This design was run with modified .lib files in place of the original ASAP7 PDK's. Gate delays, capacitances and power were changed (see the excerpt below), so these are not the results of the original ASAP7. The PDK's .lef, .gds and wire RC files are unchanged.

File: src/rtl/au_param_if.sv
// Start/busy/done handshake and operand/result bus of the au_param arithmetic unit.
interface au_param_if #(parameter int unsigned W = 24);
    logic         start;
    logic [W-1:0] R_in;
    logic [W-1:0] S_in;
    logic [W-1:0] Iimm_in;
    logic [1:0]   op_sel;
    logic [1:0]   mul_y_sel;
    logic [W-1:0] result;
    logic         done;
    logic         busy;
    logic         ovf;
    logic         err;

    modport master (
        output start, R_in, S_in, Iimm_in, op_sel, mul_y_sel,
        input  result, done, busy, ovf, err
    );

    modport slave (
        input  start, R_in, S_in, Iimm_in, op_sel, mul_y_sel,
        output result, done, busy, ovf, err
    );
endinterface

File: src/rtl/au_param.sv
// Sign-magnitude fixed-point ADD/SUB/MULT unit with saturation; the iterative
// restoring divider for op 11 is compiled in only when AU_DIV_EN is defined.
module au_param #(
    parameter int unsigned W    = 24,
    parameter int unsigned FRAC = 14
) (
    input logic      clk,
    input logic      rst,
    au_param_if.slave bus
);
    localparam int unsigned M  = W - 1;
    localparam int unsigned SW = 2 * M + 1;
    localparam logic [M-1:0] MAX_MAG = '1;
`ifdef AU_DIV_EN
    localparam int unsigned N  = W - 1 + FRAC;
    localparam int unsigned CW = $clog2(N);
`endif

    typedef enum logic [1:0] {IDLE, EXEC, DIV, FIN} state_t;
    typedef enum logic [1:0] {OP_ADD, OP_SUB, OP_MUL, OP_DIV} op_t;

    state_t state, state_nx;
    op_t    op_q;
    logic          x_sign, y_sign;
    logic [M-1:0]  x_mag, y_mag;
    logic [SW-1:0] stage_mag;
    logic          stage_sign;
    logic [W-1:0]  y_in;
    logic [SW-1:0] exec_mag;
    logic          exec_sign;
    logic          eff_ysign;
    logic [SW-1:0] raw_mag;
    logic          raw_sign;
    logic [M-1:0]  out_mag;
    logic          out_sign;
    logic          fin_ovf, fin_err;

`ifdef AU_DIV_EN
    logic [N-1:0]  quo;
    logic [M-1:0]  rem;
    logic [CW-1:0] cnt;
    logic [M:0]    rem_sh;
    logic [M-1:0]  rem_sub;
    logic          div_ge;

    // Remainder stays below |Y|, so the M-bit wraparound subtract is exact.
    always_comb begin
        rem_sh  = {rem, quo[N-1]};
        div_ge  = (rem_sh >= {1'b0, y_mag});
        rem_sub = rem_sh[M-1:0] - y_mag;
    end
`endif

    always_comb begin
        y_in = bus.S_in;
        if (bus.op_sel[1]) begin
            case (bus.mul_y_sel)
                2'b01:   y_in = bus.Iimm_in;
                2'b10:   y_in = W'(1) << FRAC;
                default: y_in = bus.S_in;
            endcase
        end
    end

    always_comb begin
        state_nx = state;
        case (state)
            IDLE: begin
                if (bus.start) begin
`ifdef AU_DIV_EN
                    state_nx = (op_t'(bus.op_sel) == OP_DIV) ? DIV : EXEC;
`else
                    state_nx = EXEC;
`endif
                end
            end
            EXEC: state_nx = FIN;
            DIV: begin
`ifdef AU_DIV_EN
                if (y_mag == '0 || cnt == CW'(N - 1)) state_nx = FIN;
`else
                state_nx = IDLE;
`endif
            end
            FIN:     state_nx = IDLE;
            default: state_nx = IDLE;
        endcase
    end

    always_comb begin
        eff_ysign = y_sign ^ (op_q == OP_SUB);
        exec_mag  = '0;
        exec_sign = 1'b0;
        case (op_q)
            OP_ADD, OP_SUB: begin
                if (x_sign == eff_ysign) begin
                    exec_mag  = SW'(x_mag) + SW'(y_mag);
                    exec_sign = x_sign;
                end else if (x_mag >= y_mag) begin
                    exec_mag  = SW'(x_mag - y_mag);
                    exec_sign = x_sign;
                end else begin
                    exec_mag  = SW'(y_mag - x_mag);
                    exec_sign = eff_ysign;
                end
            end
            OP_MUL: begin
                exec_mag  = (SW'(x_mag) * SW'(y_mag) + (SW'(1) << (FRAC - 1))) >> FRAC;
                exec_sign = x_sign ^ y_sign;
            end
            default: begin
                exec_mag  = '0;
                exec_sign = 1'b0;
            end
        endcase
    end

    always_comb begin
        raw_mag  = stage_mag;
        raw_sign = stage_sign;
        fin_ovf  = 1'b0;
        fin_err  = 1'b0;
`ifdef AU_DIV_EN
        if (op_q == OP_DIV) begin
            raw_mag  = SW'(quo);
            raw_sign = x_sign ^ y_sign;
        end
`endif
        if (raw_mag > SW'(MAX_MAG)) begin
            out_mag = MAX_MAG;
            fin_ovf = 1'b1;
        end else begin
            out_mag = raw_mag[M-1:0];
        end
        out_sign = raw_sign;
`ifdef AU_DIV_EN
        if (op_q == OP_DIV && y_mag == '0) begin
            out_mag  = MAX_MAG;
            out_sign = x_sign;
            fin_ovf  = 1'b1;
        end
`else
        if (op_q == OP_DIV) begin
            out_mag = '0;
            fin_ovf = 1'b0;
            fin_err = 1'b1;
        end
`endif
        if (out_mag == '0) out_sign = 1'b0;
    end

    always_ff @(posedge clk) begin
        if (rst) state <= IDLE;
        else     state <= state_nx;
    end

    always_ff @(posedge clk) begin
        if (rst) begin
            op_q       <= OP_ADD;
            x_sign     <= 1'b0;
            x_mag      <= '0;
            y_sign     <= 1'b0;
            y_mag      <= '0;
            stage_mag  <= '0;
            stage_sign <= 1'b0;
            bus.result <= '0;
            bus.done   <= 1'b0;
            bus.ovf    <= 1'b0;
            bus.err    <= 1'b0;
`ifdef AU_DIV_EN
            quo        <= '0;
            rem        <= '0;
            cnt        <= '0;
`endif
        end else begin
            bus.done <= 1'b0;
            case (state)
                IDLE: begin
                    if (bus.start) begin
                        op_q   <= op_t'(bus.op_sel);
                        x_sign <= bus.R_in[W-1];
                        x_mag  <= bus.R_in[M-1:0];
                        y_sign <= y_in[W-1];
                        y_mag  <= y_in[M-1:0];
`ifdef AU_DIV_EN
                        quo    <= {bus.R_in[M-1:0], {FRAC{1'b0}}};
                        rem    <= '0;
                        cnt    <= '0;
`endif
                    end
                end
                EXEC: begin
                    stage_mag  <= exec_mag;
                    stage_sign <= exec_sign;
                end
                DIV: begin
`ifdef AU_DIV_EN
                    if (y_mag != '0) begin
                        quo <= {quo[N-2:0], div_ge};
                        rem <= div_ge ? rem_sub : rem_sh[M-1:0];
                        cnt <= cnt + CW'(1);
                    end
`endif
                end
                FIN: begin
                    bus.result <= {out_sign, out_mag};
                    bus.ovf    <= fin_ovf;
                    bus.err    <= fin_err;
                    bus.done   <= 1'b1;
                end
                default: ;
            endcase
        end
    end

    assign bus.busy = (state != IDLE);
endmodule

File: src/flat_wrapper.sv
// flat-port wrapper written by rule: the top's interface ports become plain ports
module au_param_flat 
#(
    parameter int unsigned W    = 24,
    parameter int unsigned FRAC = 14
)
  (clk, rst, bus_start, bus_R_in, bus_S_in, bus_Iimm_in, bus_op_sel, bus_mul_y_sel, bus_result, bus_done, bus_busy, bus_ovf, bus_err);
  au_param_if #(.W(W)) bus_i ();
  input logic clk;
  input logic rst;
  input wire logic [$bits(bus_i.start)-1:0] bus_start;
  input wire logic [$bits(bus_i.R_in)-1:0] bus_R_in;
  input wire logic [$bits(bus_i.S_in)-1:0] bus_S_in;
  input wire logic [$bits(bus_i.Iimm_in)-1:0] bus_Iimm_in;
  input wire logic [$bits(bus_i.op_sel)-1:0] bus_op_sel;
  input wire logic [$bits(bus_i.mul_y_sel)-1:0] bus_mul_y_sel;
  output wire logic [$bits(bus_i.result)-1:0] bus_result;
  output wire logic [$bits(bus_i.done)-1:0] bus_done;
  output wire logic [$bits(bus_i.busy)-1:0] bus_busy;
  output wire logic [$bits(bus_i.ovf)-1:0] bus_ovf;
  output wire logic [$bits(bus_i.err)-1:0] bus_err;
  assign bus_i.start = bus_start;
  assign bus_i.R_in = bus_R_in;
  assign bus_i.S_in = bus_S_in;
  assign bus_i.Iimm_in = bus_Iimm_in;
  assign bus_i.op_sel = bus_op_sel;
  assign bus_i.mul_y_sel = bus_mul_y_sel;
  assign bus_result = bus_i.result;
  assign bus_done = bus_i.done;
  assign bus_busy = bus_i.busy;
  assign bus_ovf = bus_i.ovf;
  assign bus_err = bus_i.err;
  au_param #(.W(W), .FRAC(FRAC)) u_core (.clk(clk), .rst(rst), .bus(bus_i));
endmodule
File: config.mk
export PLATFORM = asap7
export DESIGN_NAME = au_param_flat
export DESIGN_NICKNAME = d
export VERILOG_FILES = /design/src/rtl/au_param_if.sv /design/src/rtl/au_param.sv /design/src/flat_wrapper.sv
export SDC_FILE = /design/constraint.sdc
export NUM_CORES = 2
export LEC_CHECK = 0
export BUFFER_PORTS_ARGS = -buffer_cell BUFx2_ASAP7_75t_R
export CORE_AREA = 1 1 32 32.2
export CORNER = WC
export CTS_BUF_LIST = BUFx16f_ASAP7_75t_R
export DETAILED_ROUTE_END_ITERATION = 12
export DIE_AREA = 0 0 33 33.2
export GPL_TIMING_DRIVEN = 0
export PLACE_DENSITY = 0.71
export SLEW_MARGIN = 25
export SYNTH_ARGS = -nofsm -noshare
export SYNTH_HDL_FRONTEND = slang
export SYNTH_SLANG_ARGS = --single-unit
export WC_NLDM_LIB_FILES = /design/modified/asap7sc7p5t_AO_RVT_SS_nldm_211120.lib /design/modified/asap7sc7p5t_INVBUF_RVT_SS_nldm_220122.lib /design/modified/asap7sc7p5t_OA_RVT_SS_nldm_211120.lib /design/modified/asap7sc7p5t_SIMPLE_RVT_SS_nldm_211120.lib /design/modified/asap7sc7p5t_SEQ_RVT_SS_nldm_220123.lib
File: constraint.sdc
# times in ps, capacitances in fF
create_clock -name clk -period 2410 [get_ports clk]
set_input_delay 120.5 -clock clk [delete_from_list [all_inputs] [get_ports clk]]
set_output_delay 120.5 -clock clk [all_outputs]
set_load 5 [all_outputs]
File: asap7_excerpts/config.mk
# Excerpt of asap7/config.mk
# A value set with ?= is a default, which the design's own settings replace.
export DONT_USE_CELLS          = *x1p*_ASAP7* *xp*_ASAP7*
export DONT_USE_CELLS          += SDF* ICG*
export MIN_ROUTING_LAYER       ?= M2
export MIN_CLK_ROUTING_LAYER   ?= M4
export MAX_ROUTING_LAYER       ?= M7
File: asap7_excerpts/tech.lef
# Excerpt of asap7/lef/asap7_tech_1x_201209.lef
LAYER M2
  TYPE ROUTING ;
  DIRECTION HORIZONTAL ;
  WIDTH 0.018 ;
  PITCH 0.045 0.036 ;
END M2
LAYER M3
  TYPE ROUTING ;
  DIRECTION VERTICAL ;
  PITCH 0.036 ;
  WIDTH 0.018 ;
END M3
LAYER M4
  TYPE ROUTING ;
  DIRECTION HORIZONTAL ;
  PITCH 0.048 ;
  WIDTH 0.024 ;
END M4
LAYER M5
  TYPE ROUTING ;
  DIRECTION VERTICAL ;
  PITCH 0.048 ;
  WIDTH 0.024 ;
END M5
LAYER M6
  TYPE ROUTING ;
  DIRECTION HORIZONTAL ;
  PITCH 0.064 ;
  WIDTH 0.032 ;
END M6
LAYER M7
  TYPE ROUTING ;
  DIRECTION VERTICAL ;
  PITCH 0.064 ;
  WIDTH 0.032 ;
  TYPE ROUTING ;
  DIRECTION VERTICAL ;
END M7
# Excerpt of asap7/lef/asap7sc7p5t_28_R_1x_220121a.lef
SITE asap7sc7p5t
  CLASS CORE ;
  SIZE 0.054 BY 0.270 ;
END asap7sc7p5t
File: asap7_excerpts/setRC.tcl
# Excerpt of asap7/setRC.tcl
# Resistance in kohm and capacitance in fF, per um of wire. Final timing uses extracted values instead.
set_layer_rc -layer M2 -resistance 4.62311E-02 -capacitance 1.84542E-01
set_layer_rc -layer M3 -resistance 3.63251E-02 -capacitance 1.53955E-01
set_layer_rc -layer M4 -resistance 2.03083E-02 -capacitance 1.89434E-01
set_layer_rc -layer M5 -resistance 1.93005E-02 -capacitance 1.71593E-01
set_layer_rc -layer M6 -resistance 1.18619E-02 -capacitance 1.76146E-01
set_layer_rc -layer M7 -resistance 1.25311E-02 -capacitance 1.47030E-01
set_wire_rc -signal -resistance 3.23151E-02 -capacitance 1.73323E-01
set_wire_rc -clock -resistance 5.13971E-02 -capacitance 1.44549E-01
File: asap7_excerpts/modified/cells.lib
/* modified .lib: these are not the original PDK's values */
/* Excerpt of the modified library that the flow read. It holds, for a selection of cell families,
   the type with the most total area after synthesis. It also covers part of the worst setup path
   after layout. Delay tables are given for some arcs of that path, cut to the rows and columns near
   its slews and loads. Of an arc's conditions, only those that set its delay on the path are kept.
   Further tables are examples, with their first few index points only. Units and nominal
   conditions, the same in each file, are given once. Other cells, attributes and tables are
   omitted. */
/* /design/modified/asap7sc7p5t_AO_RVT_SS_nldm_211120.lib (modified) */
library (asap7sc7p5t_AO_RVT_SS_nldm_211120) {
  delay_model : table_lookup;
  capacitive_load_unit (1,ff);
  leakage_power_unit : "1pW";
  time_unit : "1ps";
  voltage_unit : "1V";
  input_threshold_pct_fall : 50;
  input_threshold_pct_rise : 50;
  nom_voltage : 0.63;
  output_threshold_pct_fall : 50;
  output_threshold_pct_rise : 50;
  slew_lower_threshold_pct_fall : 10;
  slew_lower_threshold_pct_rise : 10;
  slew_upper_threshold_pct_fall : 90;
  slew_upper_threshold_pct_rise : 90;
  lu_table_template (delay_template_7x7_x1) {
    variable_1 : input_net_transition;
    variable_2 : total_output_net_capacitance;
  }
  cell (AO21x1_ASAP7_75t_R) {
    area : 0.08748;
    leakage_power () {
      value : 1579.61;
    }
    pin (Y) {
      direction : output;
      function : "(A1 * A2) + (B)";
      max_capacitance : 46.08;
    }
    pin (A1) {
      direction : input;
      capacitance : 0.637987;
      rise_capacitance : 0.637987;
      fall_capacitance : 0.628754;
    }
    pin (A2) {
      direction : input;
      capacitance : 0.655032;
      rise_capacitance : 0.654737;
      fall_capacitance : 0.655032;
    }
    pin (B) {
      direction : input;
      capacitance : 0.656135;
      rise_capacitance : 0.651423;
      fall_capacitance : 0.656135;
    }
  }
  cell (AO221x1_ASAP7_75t_R) {
    area : 0.1458;
    pin (Y) {
      direction : output;
      function : "(A1 * A2) + (B1 * B2) + (C)";
      max_capacitance : 46.08;
      timing () {
        related_pin : "B1";
        timing_sense : positive_unate;
        timing_type : combinational;
        when : "(A1 * !A2 * B2 * !C)";
        cell_fall (delay_template_7x7_x1) {
          index_1 ("10, 20, 40");
          index_2 ("0.72, 1.44");
          values ( \
            "77.7554, 87.8045", \
            "81.8832, 91.9529", \
            "91.7697, 101.835" \
          );
        }
      }
    }
    pin (A1) {
      direction : input;
      capacitance : 0.542072;
      rise_capacitance : 0.538556;
      fall_capacitance : 0.542072;
    }
    pin (A2) {
      direction : input;
      capacitance : 0.501788;
      rise_capacitance : 0.500661;
      fall_capacitance : 0.501788;
    }
    pin (B1) {
      direction : input;
      capacitance : 0.599733;
      rise_capacitance : 0.599596;
      fall_capacitance : 0.599733;
    }
    pin (B2) {
      direction : input;
      capacitance : 0.559316;
      rise_capacitance : 0.559316;
      fall_capacitance : 0.554243;
    }
    pin (C) {
      direction : input;
      capacitance : 0.55539;
      rise_capacitance : 0.550194;
      fall_capacitance : 0.55539;
    }
  }
}
/* /design/modified/asap7sc7p5t_INVBUF_RVT_SS_nldm_220122.lib (modified) */
library (asap7sc7p5t_INVBUF_RVT_SS_nldm_211120) {
  lu_table_template (delay_template_7x7_x1) {
    variable_1 : input_net_transition;
    variable_2 : total_output_net_capacitance;
  }
  power_lut_template (power_template_7x7_x1) {
    variable_1 : input_transition_time;
    variable_2 : total_output_net_capacitance;
  }
  cell (BUFx2_ASAP7_75t_R) {
    area : 0.0729;
    leakage_power () {
      value : 1829.32;
    }
    pin (Y) {
      direction : output;
      function : "A";
      max_capacitance : 92.16;
      timing () {
        related_pin : "A";
        timing_sense : positive_unate;
        timing_type : combinational;
        cell_fall (delay_template_7x7_x1) {
          index_1 ("20, 40, 80");
          index_2 ("1.44, 2.88");
          values ( \
            "46.8009, 53.4019", \
            "56.7847, 63.3966", \
            "72.5423, 79.5924" \
          );
        }
      }
    }
    pin (A) {
      direction : input;
      capacitance : 0.592605;
      rise_capacitance : 0.592605;
      fall_capacitance : 0.592459;
    }
  }
  cell (INVx1_ASAP7_75t_R) {
    area : 0.04374;
    leakage_power () {
      value : 869.804;
    }
    pin (Y) {
      direction : output;
      function : "!A";
      max_capacitance : 46.08;
      timing () {
        related_pin : "A";
        timing_sense : negative_unate;
        timing_type : combinational;
        cell_rise (delay_template_7x7_x1) {
          index_1 ("80, 160");
          index_2 ("0.72, 1.44, 2.88, 5.76");
          values ( \
            "43.837, 59.0425, 81.8754, 115.683", \
            "57.4167, 78.492, 110.396, 157.802" \
          );
        }
      }
      internal_power () {
        related_pin : "A";
        rise_power (power_template_7x7_x1) {
          index_1 ("5, 10");
          index_2 ("0.72, 1.44, 2.88");
          values ( \
            "0.0719088, 0.0730189, 0.073808", \
            "0.0698532, 0.0714355, 0.0723657" \
          );
        }
      }
    }
    pin (A) {
      direction : input;
      capacitance : 0.532465;
      rise_capacitance : 0.532465;
      fall_capacitance : 0.531863;
    }
  }
}
/* /design/modified/asap7sc7p5t_OA_RVT_SS_nldm_211120.lib (modified) */
library (asap7sc7p5t_OA_RVT_SS_nldm_211120) {
  lu_table_template (delay_template_7x7_x1) {
    variable_1 : input_net_transition;
    variable_2 : total_output_net_capacitance;
  }
  cell (OA211x2_ASAP7_75t_R) {
    area : 0.11664;
    leakage_power () {
      value : 2985.48;
    }
    pin (Y) {
      direction : output;
      function : "(A1 * B * C) + (A2 * B * C)";
      max_capacitance : 92.16;
      timing () {
        related_pin : "C";
        timing_sense : positive_unate;
        timing_type : combinational;
        when : "(A1 * A2 * B)";
        cell_fall (delay_template_7x7_x1) {
          index_1 ("40, 80, 160, 320");
          index_2 ("1.44, 2.88, 5.76");
          values ( \
            "112.346, 122.733, 139.085", \
            "137.341, 147.597, 163.954", \
            "181.219, 192.284, 209.268", \
            "243.743, 256.173, 274.999" \
          );
        }
      }
    }
    pin (A1) {
      direction : input;
      capacitance : 0.407266;
      rise_capacitance : 0.405049;
      fall_capacitance : 0.407266;
    }
    pin (A2) {
      direction : input;
      capacitance : 0.433263;
      rise_capacitance : 0.433263;
      fall_capacitance : 0.432858;
    }
    pin (B) {
      direction : input;
      capacitance : 0.328448;
      rise_capacitance : 0.328448;
      fall_capacitance : 0.323941;
    }
    pin (C) {
      direction : input;
      capacitance : 0.33764;
      rise_capacitance : 0.33764;
      fall_capacitance : 0.331442;
    }
  }
}
/* /design/modified/asap7sc7p5t_SIMPLE_RVT_SS_nldm_211120.lib (modified) */
library (asap7sc7p5t_SIMPLE_RVT_SS_nldm_211120) {
  lu_table_template (delay_template_7x7_x1) {
    variable_1 : input_net_transition;
    variable_2 : total_output_net_capacitance;
  }
  power_lut_template (power_template_7x7_x1) {
    variable_1 : input_transition_time;
    variable_2 : total_output_net_capacitance;
  }
  cell (AND2x2_ASAP7_75t_R) {
    area : 0.08748;
    leakage_power () {
      value : 2145.54;
    }
    pin (Y) {
      direction : output;
      function : "(A * B)";
      max_capacitance : 92.16;
      timing () {
        related_pin : "A";
        timing_sense : positive_unate;
        timing_type : combinational;
        cell_rise (delay_template_7x7_x1) {
          index_1 ("5, 10, 20");
          index_2 ("1.44, 2.88");
          values ( \
            "33.9979, 40.8149", \
            "35.7112, 42.5248", \
            "38.8585, 45.6509" \
          );
        }
      }
    }
    pin (A) {
      direction : input;
      capacitance : 0.407221;
      rise_capacitance : 0.407221;
      fall_capacitance : 0.39781;
    }
    pin (B) {
      direction : input;
      capacitance : 0.446253;
      rise_capacitance : 0.445798;
      fall_capacitance : 0.446253;
    }
  }
  cell (FAx1_ASAP7_75t_R) {
    area : 0.20412;
    leakage_power () {
      value : 4196.14;
    }
    pin (CON) {
      direction : output;
      function : "(!A * !B) + (!A * !CI) + (!B * !CI)";
      max_capacitance : 46.08;
      internal_power () {
        related_pin : "CI";
        when : "(!A * B)";
        rise_power (power_template_7x7_x1) {
          index_1 ("5, 10");
          index_2 ("0.72, 1.44");
          values ( \
            "0.131225, 0.131692", \
            "0.130425, 0.131232" \
          );
        }
      }
    }
    pin (SN) {
      direction : output;
      function : "(A * B * !CI) + (A * !B * CI) + (!A * B * CI) + (!A * !B * !CI)";
      max_capacitance : 46.08;
      timing () {
        related_pin : "CON";
        timing_sense : negative_unate;
        timing_type : combinational_rise;
        when : "(!A * !B * CI)";
        cell_rise (delay_template_7x7_x1) {
          index_1 ("40, 80, 160, 320");
          index_2 ("0.72, 1.44, 2.88, 5.76, 11.52");
          values ( \
            "36.5486, 46.5755, 64.7515, 100.652, 172.278", \
            "47.36, 61.0388, 82.8016, 118.963, 190.682", \
            "61.1496, 79.789, 109.453, 154.221, 227.337", \
            "78.974, 103.837, 143.893, 204.475, 297.459" \
          );
        }
      }
    }
    pin (A) {
      direction : input;
      capacitance : 1.56372;
      rise_capacitance : 1.56372;
      fall_capacitance : 1.56065;
    }
    pin (B) {
      direction : input;
      capacitance : 1.71099;
      rise_capacitance : 1.71004;
      fall_capacitance : 1.71099;
    }
    pin (CI) {
      direction : input;
      capacitance : 1.29837;
      rise_capacitance : 1.29409;
      fall_capacitance : 1.29837;
    }
  }
  cell (NAND2x1_ASAP7_75t_R) {
    area : 0.08748;
    leakage_power () {
      value : 999.502;
    }
    pin (Y) {
      direction : output;
      function : "(!A) + (!B)";
      max_capacitance : 46.08;
      timing () {
        related_pin : "A";
        timing_sense : negative_unate;
        timing_type : combinational;
        cell_rise (delay_template_7x7_x1) {
          index_1 ("5, 10");
          index_2 ("0.72, 1.44, 2.88");
          values ( \
            "16.002, 21.076, 31.0102", \
            "17.7597, 22.8772, 32.8527" \
          );
        }
      }
    }
    pin (A) {
      direction : input;
      capacitance : 1.10063;
      rise_capacitance : 1.10063;
      fall_capacitance : 1.06198;
    }
    pin (B) {
      direction : input;
      capacitance : 1.10009;
      rise_capacitance : 1.09998;
      fall_capacitance : 1.10009;
    }
  }
  cell (NOR2x1_ASAP7_75t_R) {
    area : 0.08748;
    leakage_power () {
      value : 1420.16;
    }
    pin (Y) {
      direction : output;
      function : "(!A * !B)";
      max_capacitance : 46.08;
      timing () {
        related_pin : "A";
        timing_sense : negative_unate;
        timing_type : combinational;
        cell_rise (delay_template_7x7_x1) {
          index_1 ("10, 20, 40, 80, 160, 320");
          index_2 ("0.72, 1.44, 2.88");
          values ( \
            "19.471, 25.3267, 36.8724", \
            "23.0027, 28.9023, 40.5181", \
            "27.8696, 34.8856, 47.0896", \
            "33.5703, 42.4729, 57.0751", \
            "39.3535, 51.2483, 70.4363", \
            "43.2944, 59.4953, 85.8809" \
          );
        }
      }
      internal_power () {
        related_pin : "B";
        rise_power (power_template_7x7_x1) {
          index_1 ("5, 10");
          index_2 ("0.72, 1.44, 2.88");
          values ( \
            "0.161157, 0.163502, 0.16479", \
            "0.156836, 0.159649, 0.162003" \
          );
        }
      }
    }
    pin (A) {
      direction : input;
      capacitance : 1.17526;
      rise_capacitance : 1.14136;
      fall_capacitance : 1.17526;
    }
    pin (B) {
      direction : input;
      capacitance : 1.19457;
      rise_capacitance : 1.19457;
      fall_capacitance : 1.19241;
    }
  }
  cell (OR2x2_ASAP7_75t_R) {
    area : 0.08748;
    leakage_power () {
      value : 1743.62;
    }
    pin (Y) {
      direction : output;
      function : "(A) + (B)";
      max_capacitance : 92.16;
      timing () {
        related_pin : "A";
        timing_sense : positive_unate;
        timing_type : combinational;
        cell_rise (delay_template_7x7_x1) {
          index_1 ("5, 10, 20");
          index_2 ("1.44, 2.88, 5.76");
          values ( \
            "26.7697, 32.215, 42.0703", \
            "28.7022, 34.1422, 44.0286", \
            "32.3637, 37.7898, 47.6524" \
          );
        }
      }
    }
    pin (A) {
      direction : input;
      capacitance : 0.515607;
      rise_capacitance : 0.506461;
      fall_capacitance : 0.515607;
    }
    pin (B) {
      direction : input;
      capacitance : 0.530635;
      rise_capacitance : 0.530635;
      fall_capacitance : 0.529538;
    }
  }
  cell (XNOR2x2_ASAP7_75t_R) {
    area : 0.16038;
    leakage_power () {
      value : 4198.35;
    }
    pin (Y) {
      direction : output;
      function : "(A * B) + (!A * !B)";
      max_capacitance : 92.16;
      timing () {
        related_pin : "B";
        timing_sense : negative_unate;
        timing_type : combinational;
        when : "!A";
        cell_fall (delay_template_7x7_x1) {
          index_1 ("20, 40, 80");
          index_2 ("1.44, 2.88");
          values ( \
            "67.1418, 73.8594", \
            "73.6385, 80.3671", \
            "82.9116, 89.6014" \
          );
        }
      }
    }
    pin (A) {
      direction : input;
      capacitance : 1.11872;
      rise_capacitance : 1.11771;
      fall_capacitance : 1.11872;
    }
    pin (B) {
      direction : input;
      capacitance : 1.0649;
      rise_capacitance : 1.0649;
      fall_capacitance : 0.959324;
    }
  }
}
/* /design/modified/asap7sc7p5t_SEQ_RVT_SS_nldm_220123.lib (modified) */
library (asap7sc7p5t_SEQ_RVT_SS_nldm_220123) {
  lu_table_template (delay_template_7x7) {
    variable_1 : input_net_transition;
    variable_2 : total_output_net_capacitance;
  }
  cell (DFFHQNx1_ASAP7_75t_R) {
    area : 0.2916;
    leakage_power () {
      value : 6076.1;
    }
    pin (QN) {
      direction : output;
      function : "IQN";
      max_capacitance : 46.08;
      timing () {
        related_pin : "CLK";
        timing_sense : non_unate;
        timing_type : rising_edge;
        cell_fall (delay_template_7x7) {
          index_1 ("20, 40");
          index_2 ("1.44, 2.88, 5.76");
          values ( \
            "148.822, 172.369, 206.663", \
            "161.112, 184.664, 218.965" \
          );
        }
      }
    }
    pin (CLK) {
      direction : input;
      capacitance : 0.451104;
      rise_capacitance : 0.451033;
      fall_capacitance : 0.451104;
    }
    pin (D) {
      direction : input;
      capacitance : 0.529973;
      rise_capacitance : 0.529973;
      fall_capacitance : 0.523844;
    }
    ff (IQN,IQNN) {
      clocked_on : "CLK";
      next_state : "!D";
    }
  }
}
Results with the modified .lib:
# After elaboration in Yosys (flattened, before gate mapping)
# Cells that the tools add are included.
totals:
  reg_bits: 127
  latch_bits: 0
  ramBits: 0
  mem_bits_ro: 0
  input_bits: 79
  output_inout_bits: 28
  memories: 0
classes:
  n_addsub: 4
  n_mul: 1
  div_mod_pow: 0
  magnitude_cmp: 2
  n_eq_ne: 10
  shift: 0
  mux: 17
  bitwise_logic: 2
  reduce_logical: 7
ops:
  columns: ["cell", "n"]
  rows:
  - ["47-bit two-way mux", 2]
  - ["47-bit one-hot mux with 2 select lines", 1]
  - ["24-bit one-hot mux with 2 select lines", 1]
  - ["23-bit by 23-bit subtractor with 24-bit output", 2]
  - ["46-bit by 14-bit adder with 47-bit output, second input constant", 1]
  - ["47-bit by 23-bit > comparator with 1-bit output, second input constant", 1]
  - ["23-bit by 23-bit multiplier with 46-bit output", 1]
  - ["23-bit two-way mux", 2]
  - ["23-bit by 23-bit adder with 24-bit output", 1]
  - ["24-bit two-way mux", 1]
  - ["23-bit greater-or-equal comparator", 1]
  - ["23-bit zero test", 1]
  - ["2-bit equality test, second input constant", 5]
  - ["1-bit two-way mux", 7]
  - ["2-bit by 1-bit equality test with 1-bit output, second input constant", 3]
  - ["2-bit one-hot mux with 3 select lines", 1]
  - ["2-bit zero test", 2]
  - ["2-bit OR reduction", 2]
  - ["2-bit two-way mux", 1]
  - ["2-bit != test, second input constant", 1]
  - ["1-bit one-hot mux with 2 select lines", 1]
  - ["2-bit AND reduction", 1]
  - ["2-bit nonzero test", 1]
  - ["1-bit bitwise XOR", 2]
  - ["1-bit equality test", 1]

# Longest topological paths before layout
logic_depth:
  word_depth: 5
  mapped_depth: 30
  depth_no_buf: 26

# Least setup slack after synthesis
# OpenSTA, ideal clock, no wires.
synth_path:
  path_kind: "register to register"
  from: "reg u_core.y_mag[6]"
  to: "reg u_core.stage_mag[17] (netlist: u_core.raw_mag[17])"
  setup_ps: 17.5
  arrival_ps: 2449.8
  required_ps: 2392.5
  path_slack_ps: -57.4
  stages_incl_launch_ff: 30
  period_less_slack_ps: 2467.4
  path_cell_list: "DFFHQNx1 -> BUFx2 -> BUFx2 -> BUFx2 -> NOR2x1 -> FAx1 -> INVx1 -> FAx1 -> INVx1 -> FAx1 -> INVx1 -> FAx1 -> INVx1 -> FAx1 -> INVx1 -> FAx1 -> INVx1 -> FAx1 -> OR2x2 -> MAJx2 -> NAND2x1 -> AOI21x1 -> AO21x1 -> AO21x1 -> OA211x2 -> BUFx2 -> OA211x2 -> AO21x1 -> OA211x2 -> BUFx2"
synth_between:
  elab_chain_len: 4
  elab_cells_between_ends: 9
  classes_between: "add/sub: 4; mul: 1; order compare: 1; mux: 3"
synth_rtl:
  columns: ["element", "line", "source"]
  rows:
  - ["start, declared", "au_param.sv:25", "logic [M-1:0] x_mag, y_mag;"]
  - ["start signal, assigned", "au_param.sv:184", "y_mag <= y_in[M-1:0];"]
  - ["parallel branches: the longest is 3 deep, another holds 46-bit by 14-bit adder with 47-bit output", null, null]
  - ["47-bit one-hot mux with 2 select lines (*)", "au_param.sv:94", "case (op_q)"]
  - ["end signal, assigned", "au_param.sv:193", "stage_mag <= exec_mag;"]
  - ["end, declared", "au_param.sv:26", "logic [SW-1:0] stage_mag;"]
# Mark *: on every way between the ends.
# A chain may end at the register's enable or synchronous reset.

# Final worst setup path
layout_path:
  from: "reg u_core.x_mag[4]"
  to: "reg u_core.stage_mag[18] (netlist: u_core.raw_mag[18])"
layout_between:
  elab_chain_len: 4
  elab_cells_between_ends: 9
  classes_between: "add/sub: 4; mul: 1; order compare: 1; mux: 3"
layout_rtl:
  columns: ["element", "line", "source"]
  rows:
  - ["start, declared", "au_param.sv:25", null]
  - ["start signal, assigned", "au_param.sv:182", "x_mag <= bus.R_in[M-1:0];"]
  - ["parallel branches: the longest is 3 deep, another holds 46-bit by 14-bit adder with 47-bit output", null, null]
  - ["47-bit one-hot mux with 2 select lines (*)", "au_param.sv:94", null]
# Marks and branches as above.

# Cells and area after synthesis, for the excerpt's cell types
synth_cells_by_type:
  columns: ["cell", "n", "area_um2"]
  rows:
  - ["FAx1", 412, 84.097]
  - ["NOR2x1", 478, 41.815]
  - ["INVx1", 804, 35.167]
  - ["DFFHQNx1", 112, 32.659]
  - ["XNOR2x2", 152, 24.378]
  - ["BUFx2", 296, 21.578]
  - ["OA211x2", 168, 19.596]
  - ["OR2x2", 174, 15.222]
  - ["AO21x1", 110, 9.623]
  - ["NAND2x1", 110, 9.623]
  - ["AND2x2", 88, 7.698]
  - ["AO221x1", 50, 7.290]
  - ["other types (32)", 587, 71.967]
  - ["all cells", 3541, 380.713]

# Cell delays on the worst setup path of the routed design
# Extracted parasitics: loads include the wires, and delays are computed at the effective capacitance, not at the whole load.
layout_path_start:
  path_kind: "register to register"
  launch_clk_at_ps: 111.1
layout_path_arcs:
  columns: ["cell", "pins", "edges", "input_wire_delay_ps", "input_transition_ps", "fanout", "output_load_fF", "cell_delay_ps"]
  rows:
  - ["DFFHQNx1", "CLK->QN", "rise->fall", 0.0, 31.4, 2, 2.04, 165.6]
  - ["BUFx6f", "A->Y", "fall->fall", 0.1, 84.8, 4, 4.67, 69.1]
  - ["BUFx6f", "A->Y", "fall->fall", 1.1, 26.9, 10, 18.31, 60.3]
  - ["BUFx12f", "A->Y", "fall->fall", 7.7, 64.8, 6, 6.42, 59.9]
  - ["BUFx3", "A->Y", "fall->fall", 1.8, 23.0, 2, 2.47, 47.6]
  - ["NOR2x1", "A->Y", "fall->rise", 0.2, 22.8, 1, 1.67, 31.6]
  - ["FAx1", "A->SN", "rise->fall", 0.1, 56.8, 1, 2.34, 157.4]
  - ["INVx1", "A->Y", "fall->rise", 0.6, 152.0, 1, 1.76, 83.5]
  - ["FAx1", "B->CON", "rise->fall", 0.0, 105.9, 1, 0.60, 62.5]
  - ["FAx1", "CON->SN", "fall->rise", 0.0, 65.8, 1, 0.77, 44.4]
  - ["BUFx2", "A->Y", "rise->rise", 0.1, 86.1, 2, 1.93, 70.7]
  - ["XNOR2x2", "B->Y", "rise->fall", 0.1, 32.1, 1, 1.18, 69.8]
  - ["[... 3 more ...]", null, null, null, null, null, null, null]
  - ["NOR2x1", "A->Y", "fall->rise", 0.3, 172.0, 1, 1.33, 49.9]
  - ["FAx1", "CI->CON", "rise->fall", 0.1, 63.8, 5, 3.71, 87.3]
  - ["FAx1", "CON->SN", "fall->rise", 0.0, 120.6, 4, 3.33, 102.5]
  - ["AOI22x1", "B2->Y", "rise->fall", 0.2, 221.8, 2, 1.18, 96.1]
  - ["OA211x2", "C->Y", "fall->fall", 0.1, 115.4, 2, 1.43, 156.7]
  - ["OAI21x1", "A1->Y", "fall->rise", 0.1, 43.2, 4, 4.80, 87.2]
  - ["OA211x2", "A1->Y", "rise->rise", 1.8, 138.6, 5, 4.38, 137.1]
  - ["OA211x2", "A2->Y", "rise->rise", 1.0, 76.9, 3, 2.59, 104.1]
  - ["XNOR2x2", "B->Y", "rise->fall", 0.3, 52.3, 1, 1.46, 76.5]
  - ["AO221x1", "B1->Y", "fall->fall", 0.3, 22.7, 1, 0.43, 79.1]
  - ["OA211x2", "B->Y", "fall->fall", 0.0, 31.5, 1, 0.80, 97.7]
  - ["BUFx2", "A->Y", "fall->fall", 0.1, 34.8, 1, 0.66, 50.6]
layout_path_end:
  arrival_ps: 2449.3
  required_ps: 2517.3
  path_slack_ps: 68.0

Results with the modified .lib:
==> impl_metrics.py <==
metrics = {
    "place": {
        "dp_hpwl_mm": 8.955,
        "gp_congestion": 0.6638,
        "place_inst": 3975,
        "pre_cts_slack_ps": -312.9,
        "portBuffers": 106,
        "post_dp_cell_area_sq_um": 399.9,
    },
    "global_route": {
        "grt_use_m2_pct": 25.66,
        "use_m3_pct": 24.37,
        "track_usage_pct": 11.55,
        "grt_busiest_layer": "M2",
        "grt_use_m4_pct": 3.846,
        "grt_pass1_wl_mm": 15.59,
        "first_global_vias": 27180,
        "overflow": 0,
        "grt_max_degree": 21,
    },
    "critical_path": {
        "r2r_slack_ps": 68,
        "crit_chain": "BUFx6f, BUFx6f, BUFx12f, BUFx3, NOR2x1, FAx1, INVx1, FAx1, BUFx2, XNOR2x2, XNOR2x2, AND3x1, FAx1, NOR2x1, FAx1, AOI22x1, OA211x2, OAI21x1, OA211x2, OA211x2, XNOR2x2, AO221x1, OA211x2, BUFx2",
        "startpoint_type": "flop",
        "critPathBufInv": 7,
        "slowest_delay_ps": 190,
        "worstPathArrival_ps": 2449,
        "cp.required_ps": 2517,
        "r2r_start": "u_core.x_mag[4]",
        "setup.worst_path.class": "flop to flop",
        "worstRegToRegCells": 24,
        "endpoint_kind": "flop",
        "cpMaxStageDelayCell": "FAx1",
        "r2r-end": "u_core.raw_mag[18]",
        "cp_max_fo": 10,
        "crit_family": "compound AO/OA/AOI/OAI gates",
    },
    "hold_path": {
        "hold_depth": 3,
        "whs_endpoint": "u_core.op_q[0]",
        "hp-class": "input port to flop",
        "hold_start": "bus_op_sel[0]",
    },
    "pwr": {
        "switching_share_pct": 54.34,
        "p_switching_w": 0.0002079,
        "power_density_mw_per_mm2": 886.4,
        "combinationalPowerShare_pct": 81.7,
        "ir_worst_vdd_uv": 561.4,
        "p_leak_nw": 6732,
        "pwr-share-clk_pct": 9.4,
        "seqPwrFrac_pct": 8.9,
        "p_int_w": 0.0001680,
    },
    "sta": {
        "worstMarginPinSlew_ps": 244.0,
        "slew_headroom_pct": 23.75,
        "fin_ws_ps": 68.03,
        "max_freq_ghz": 0.4270,
        "period_share_pct": 97.18,
        "setup_violations": 0,
        "finalHoldViolCount": 0,
        "fin_skew_ps": 14.47,
        "min_period_ps": 2342,
        "drv_slew": 0,
        "holdWs_ps": 126.6,
    },
    "yosys": {
        "netlist_area_sq_um": 380.7,
        "synthCells": 3541,
        "synth.distinct_cells": 44,
        "yosysWarnings": 1,
        "synth_fa_ha_area_share_pct": 25.78,
        "synth_xor_xnor_area_share_pct": 10.53,
        "synth_compound_area_share_pct": 16.09,
        "ys_seq_area_share_pct": 8.578,
        "synth_top_cells_by_area": "FAx1, NOR2x1, INVx1",
        "synth_nets": 4032,
        "yosys.area_share.simple_pct": 23.59,
        "synth_comb_area_leader": "adder cells",
        "synth_top_cell_area_share_pct": 22.09,
        "synth_top_cell_by_area": "FAx1",
        "synth-seq-cells": 112,
        "syn-mean-instance-area_sq_um": 0.1075,
    },
    "layout": {
        "nets": 4397,
        "stdcell_area_sq_um": 431.7,
        "layout_common_cells": "INVx1, BUFx2, NOR2x1",
        "layout-area-overhead-vs-synth_pct": 13.39,
        "stdcell_count": 4199,
        "final_layout_size_suffix_gt1_share_pct": 40.30,
        "final_util_pct": 44.93,
        "antenna_cells": 0,
        "final_common_cell": "INVx1",
    },
    "cts": {
        "cts_max_level": 3,
        "path_clk_slew_ps": 31,
        "cts_tree": "done",
        "ctsLongestPathBuffers": 2,
        "cts_buffers": 9,
        "clock-sinks": 112,
        "worstSkewPairLatency_ps": 117,
        "clockRootBuffer": "BUFx16f",
    },
    "floorplanning": {
        "dieArea_sq_mm": 0.001096,
        "start_util_pct": 39.63,
        "die_w_um": 33,
        "coreArea_sq_um": 960.7,
        "io_pins": 107,
        "num_rows": 115,
        "fp.dieH_um": 33.20,
    },
    "drt": {
        "avgRoutedWirePerCell_um": 2.573,
        "wirelength_mm": 10.81,
        "drt_iter0_markers": 803,
        "antenna_left": 0,
        "drt_first_pass_iters": 5,
        "drc": 0,
        "routed_via_density": 7.321,
        "vias": 30740,
    },
    "outcome": {
        "status": "completed",
    },
    "job": {
        "drv_cap": 0,
    },
}
stage by stage:
step                      TNS [ps]   power, W
final                            0  0.0003826
after global routing        -57.07  0.0003950
after CTS                        0  0.0003648
after detailed placement     -6718  0.0003234
after global placement       -6602  0.0003153
after floorplan                  0  0.0002748
layout make-up:
cell class / count / area, sq um
buffer: 290 / 32.89
clock buffer: 10 / 3.208
clock inverter: 6 / 1.064
fill: 4804 / 529.1
inverter: 809 / 35.53
multi-input combinational: 2309 / 289.8
sequential: 112 / 32.67
tap: 288 / 8.398
timing repair buffer: 375 / 28.12
flip-flops by register name, indices dropped and copies added, names as in the netlist, 2 cells and up:
signal / flops
u_core.raw_mag: 32
u_core.bus.result: 24
u_core.x_mag: 23
u_core.y_mag: 23
u_core.op_q: 2
u_core.state: 2
worst register-to-register path, delay by kind of cell (launching register included):
kind / cells / stage delay, ps
AO/OA/AOI/OAI: 7 / 762
adder cells (fa/ha/maj): 4 / 621
buffers and inverters: 7 / 453
XOR/XNOR: 3 / 200
flip-flops: 1 / 166
AND/OR/NAND/NOR: 3 / 136
cell families (layout without fill, tap and decap cells):
logic type                 Yosys count  count (layout)
and+or+nand+nor                   1015            1015
adders and majority gates          519             519
DFF                                112             112
buffers and inverters             1120            1490
AOI/OAI and AO/OA                  525             525
xor gates and xnor gates           250             250
layer usage:
metal	share of wire (%)	wire, um
M7	0.093	10
M6	0.083	9
M5	3.2	351
M4	16	1687
M3	51	5536
M2	30	3211
power by group through the flow:
stage | registers [W] | logic [W] | clock network [W]
2_1_floorplan | 0.0000348 | 0.000240 | 0
3_3_place_gp | 0.0000354 | 0.000280 | 0
3_5_place_dp | 0.0000354 | 0.000288 | 0
4_1_cts | 0.0000341 | 0.000295 | 0.0000360
5_1_grt | 0.0000344 | 0.000323 | 0.0000373
6_report | 0.0000342 | 0.000313 | 0.0000358
worst max path at each step:
stage | startpoint | end | slack (ps) | depth (start not counted)
floorplan | u_core.y_mag[2] | u_core.raw_mag[17] | 2 | 30
global placement | u_core.x_mag[2] | u_core.raw_mag[31] | -308 | 24
detailed placement | u_core.x_mag[2] | u_core.raw_mag[16] | -313 | 31
CTS | u_core.x_mag[4] | u_core.raw_mag[16] | 1 | 31
global route | u_core.x_mag[10] | u_core.raw_mag[16] | -19 | 28
finish | u_core.x_mag[4] | u_core.raw_mag[18] | 68 | 24
repair_timing:
| action | 4_1_cts | 5_1_grt |
|---|---|---|
| setup buffers | 42 | 172 |
| pin swaps | 26 | 82 |
| gates cloned | 0 | 3 |
| resized for setup | 257 | 123 |
| hold buffers | 0 | 0 |
| setup endpoints to repair | 32 | 25 |
cells in the mapped netlist, drive strengths merged:
library cell  count
INV             809
NOR2            478
FA              412
BUF             311
OR2             174
OA211           168
XNOR2           152
DFFHQN          112
AO21            110
NAND2           110
MAJ             107
XOR2             98
AND2             89
OR3              84
OA21             70
AO221            51
AND3             37
OAI21            33
AOI21            20
OR4              19
AND4             15
AO32             15
OAI22            14
AO22             13
OA31              9
AOI211            7
OA22              6
AOI22             4
AND5              3
AOI221            3
NAND3             3
NOR3              2
AO211             1
AO31              1
OR5               1
Note: power is estimated with default switching activity, not from simulation.
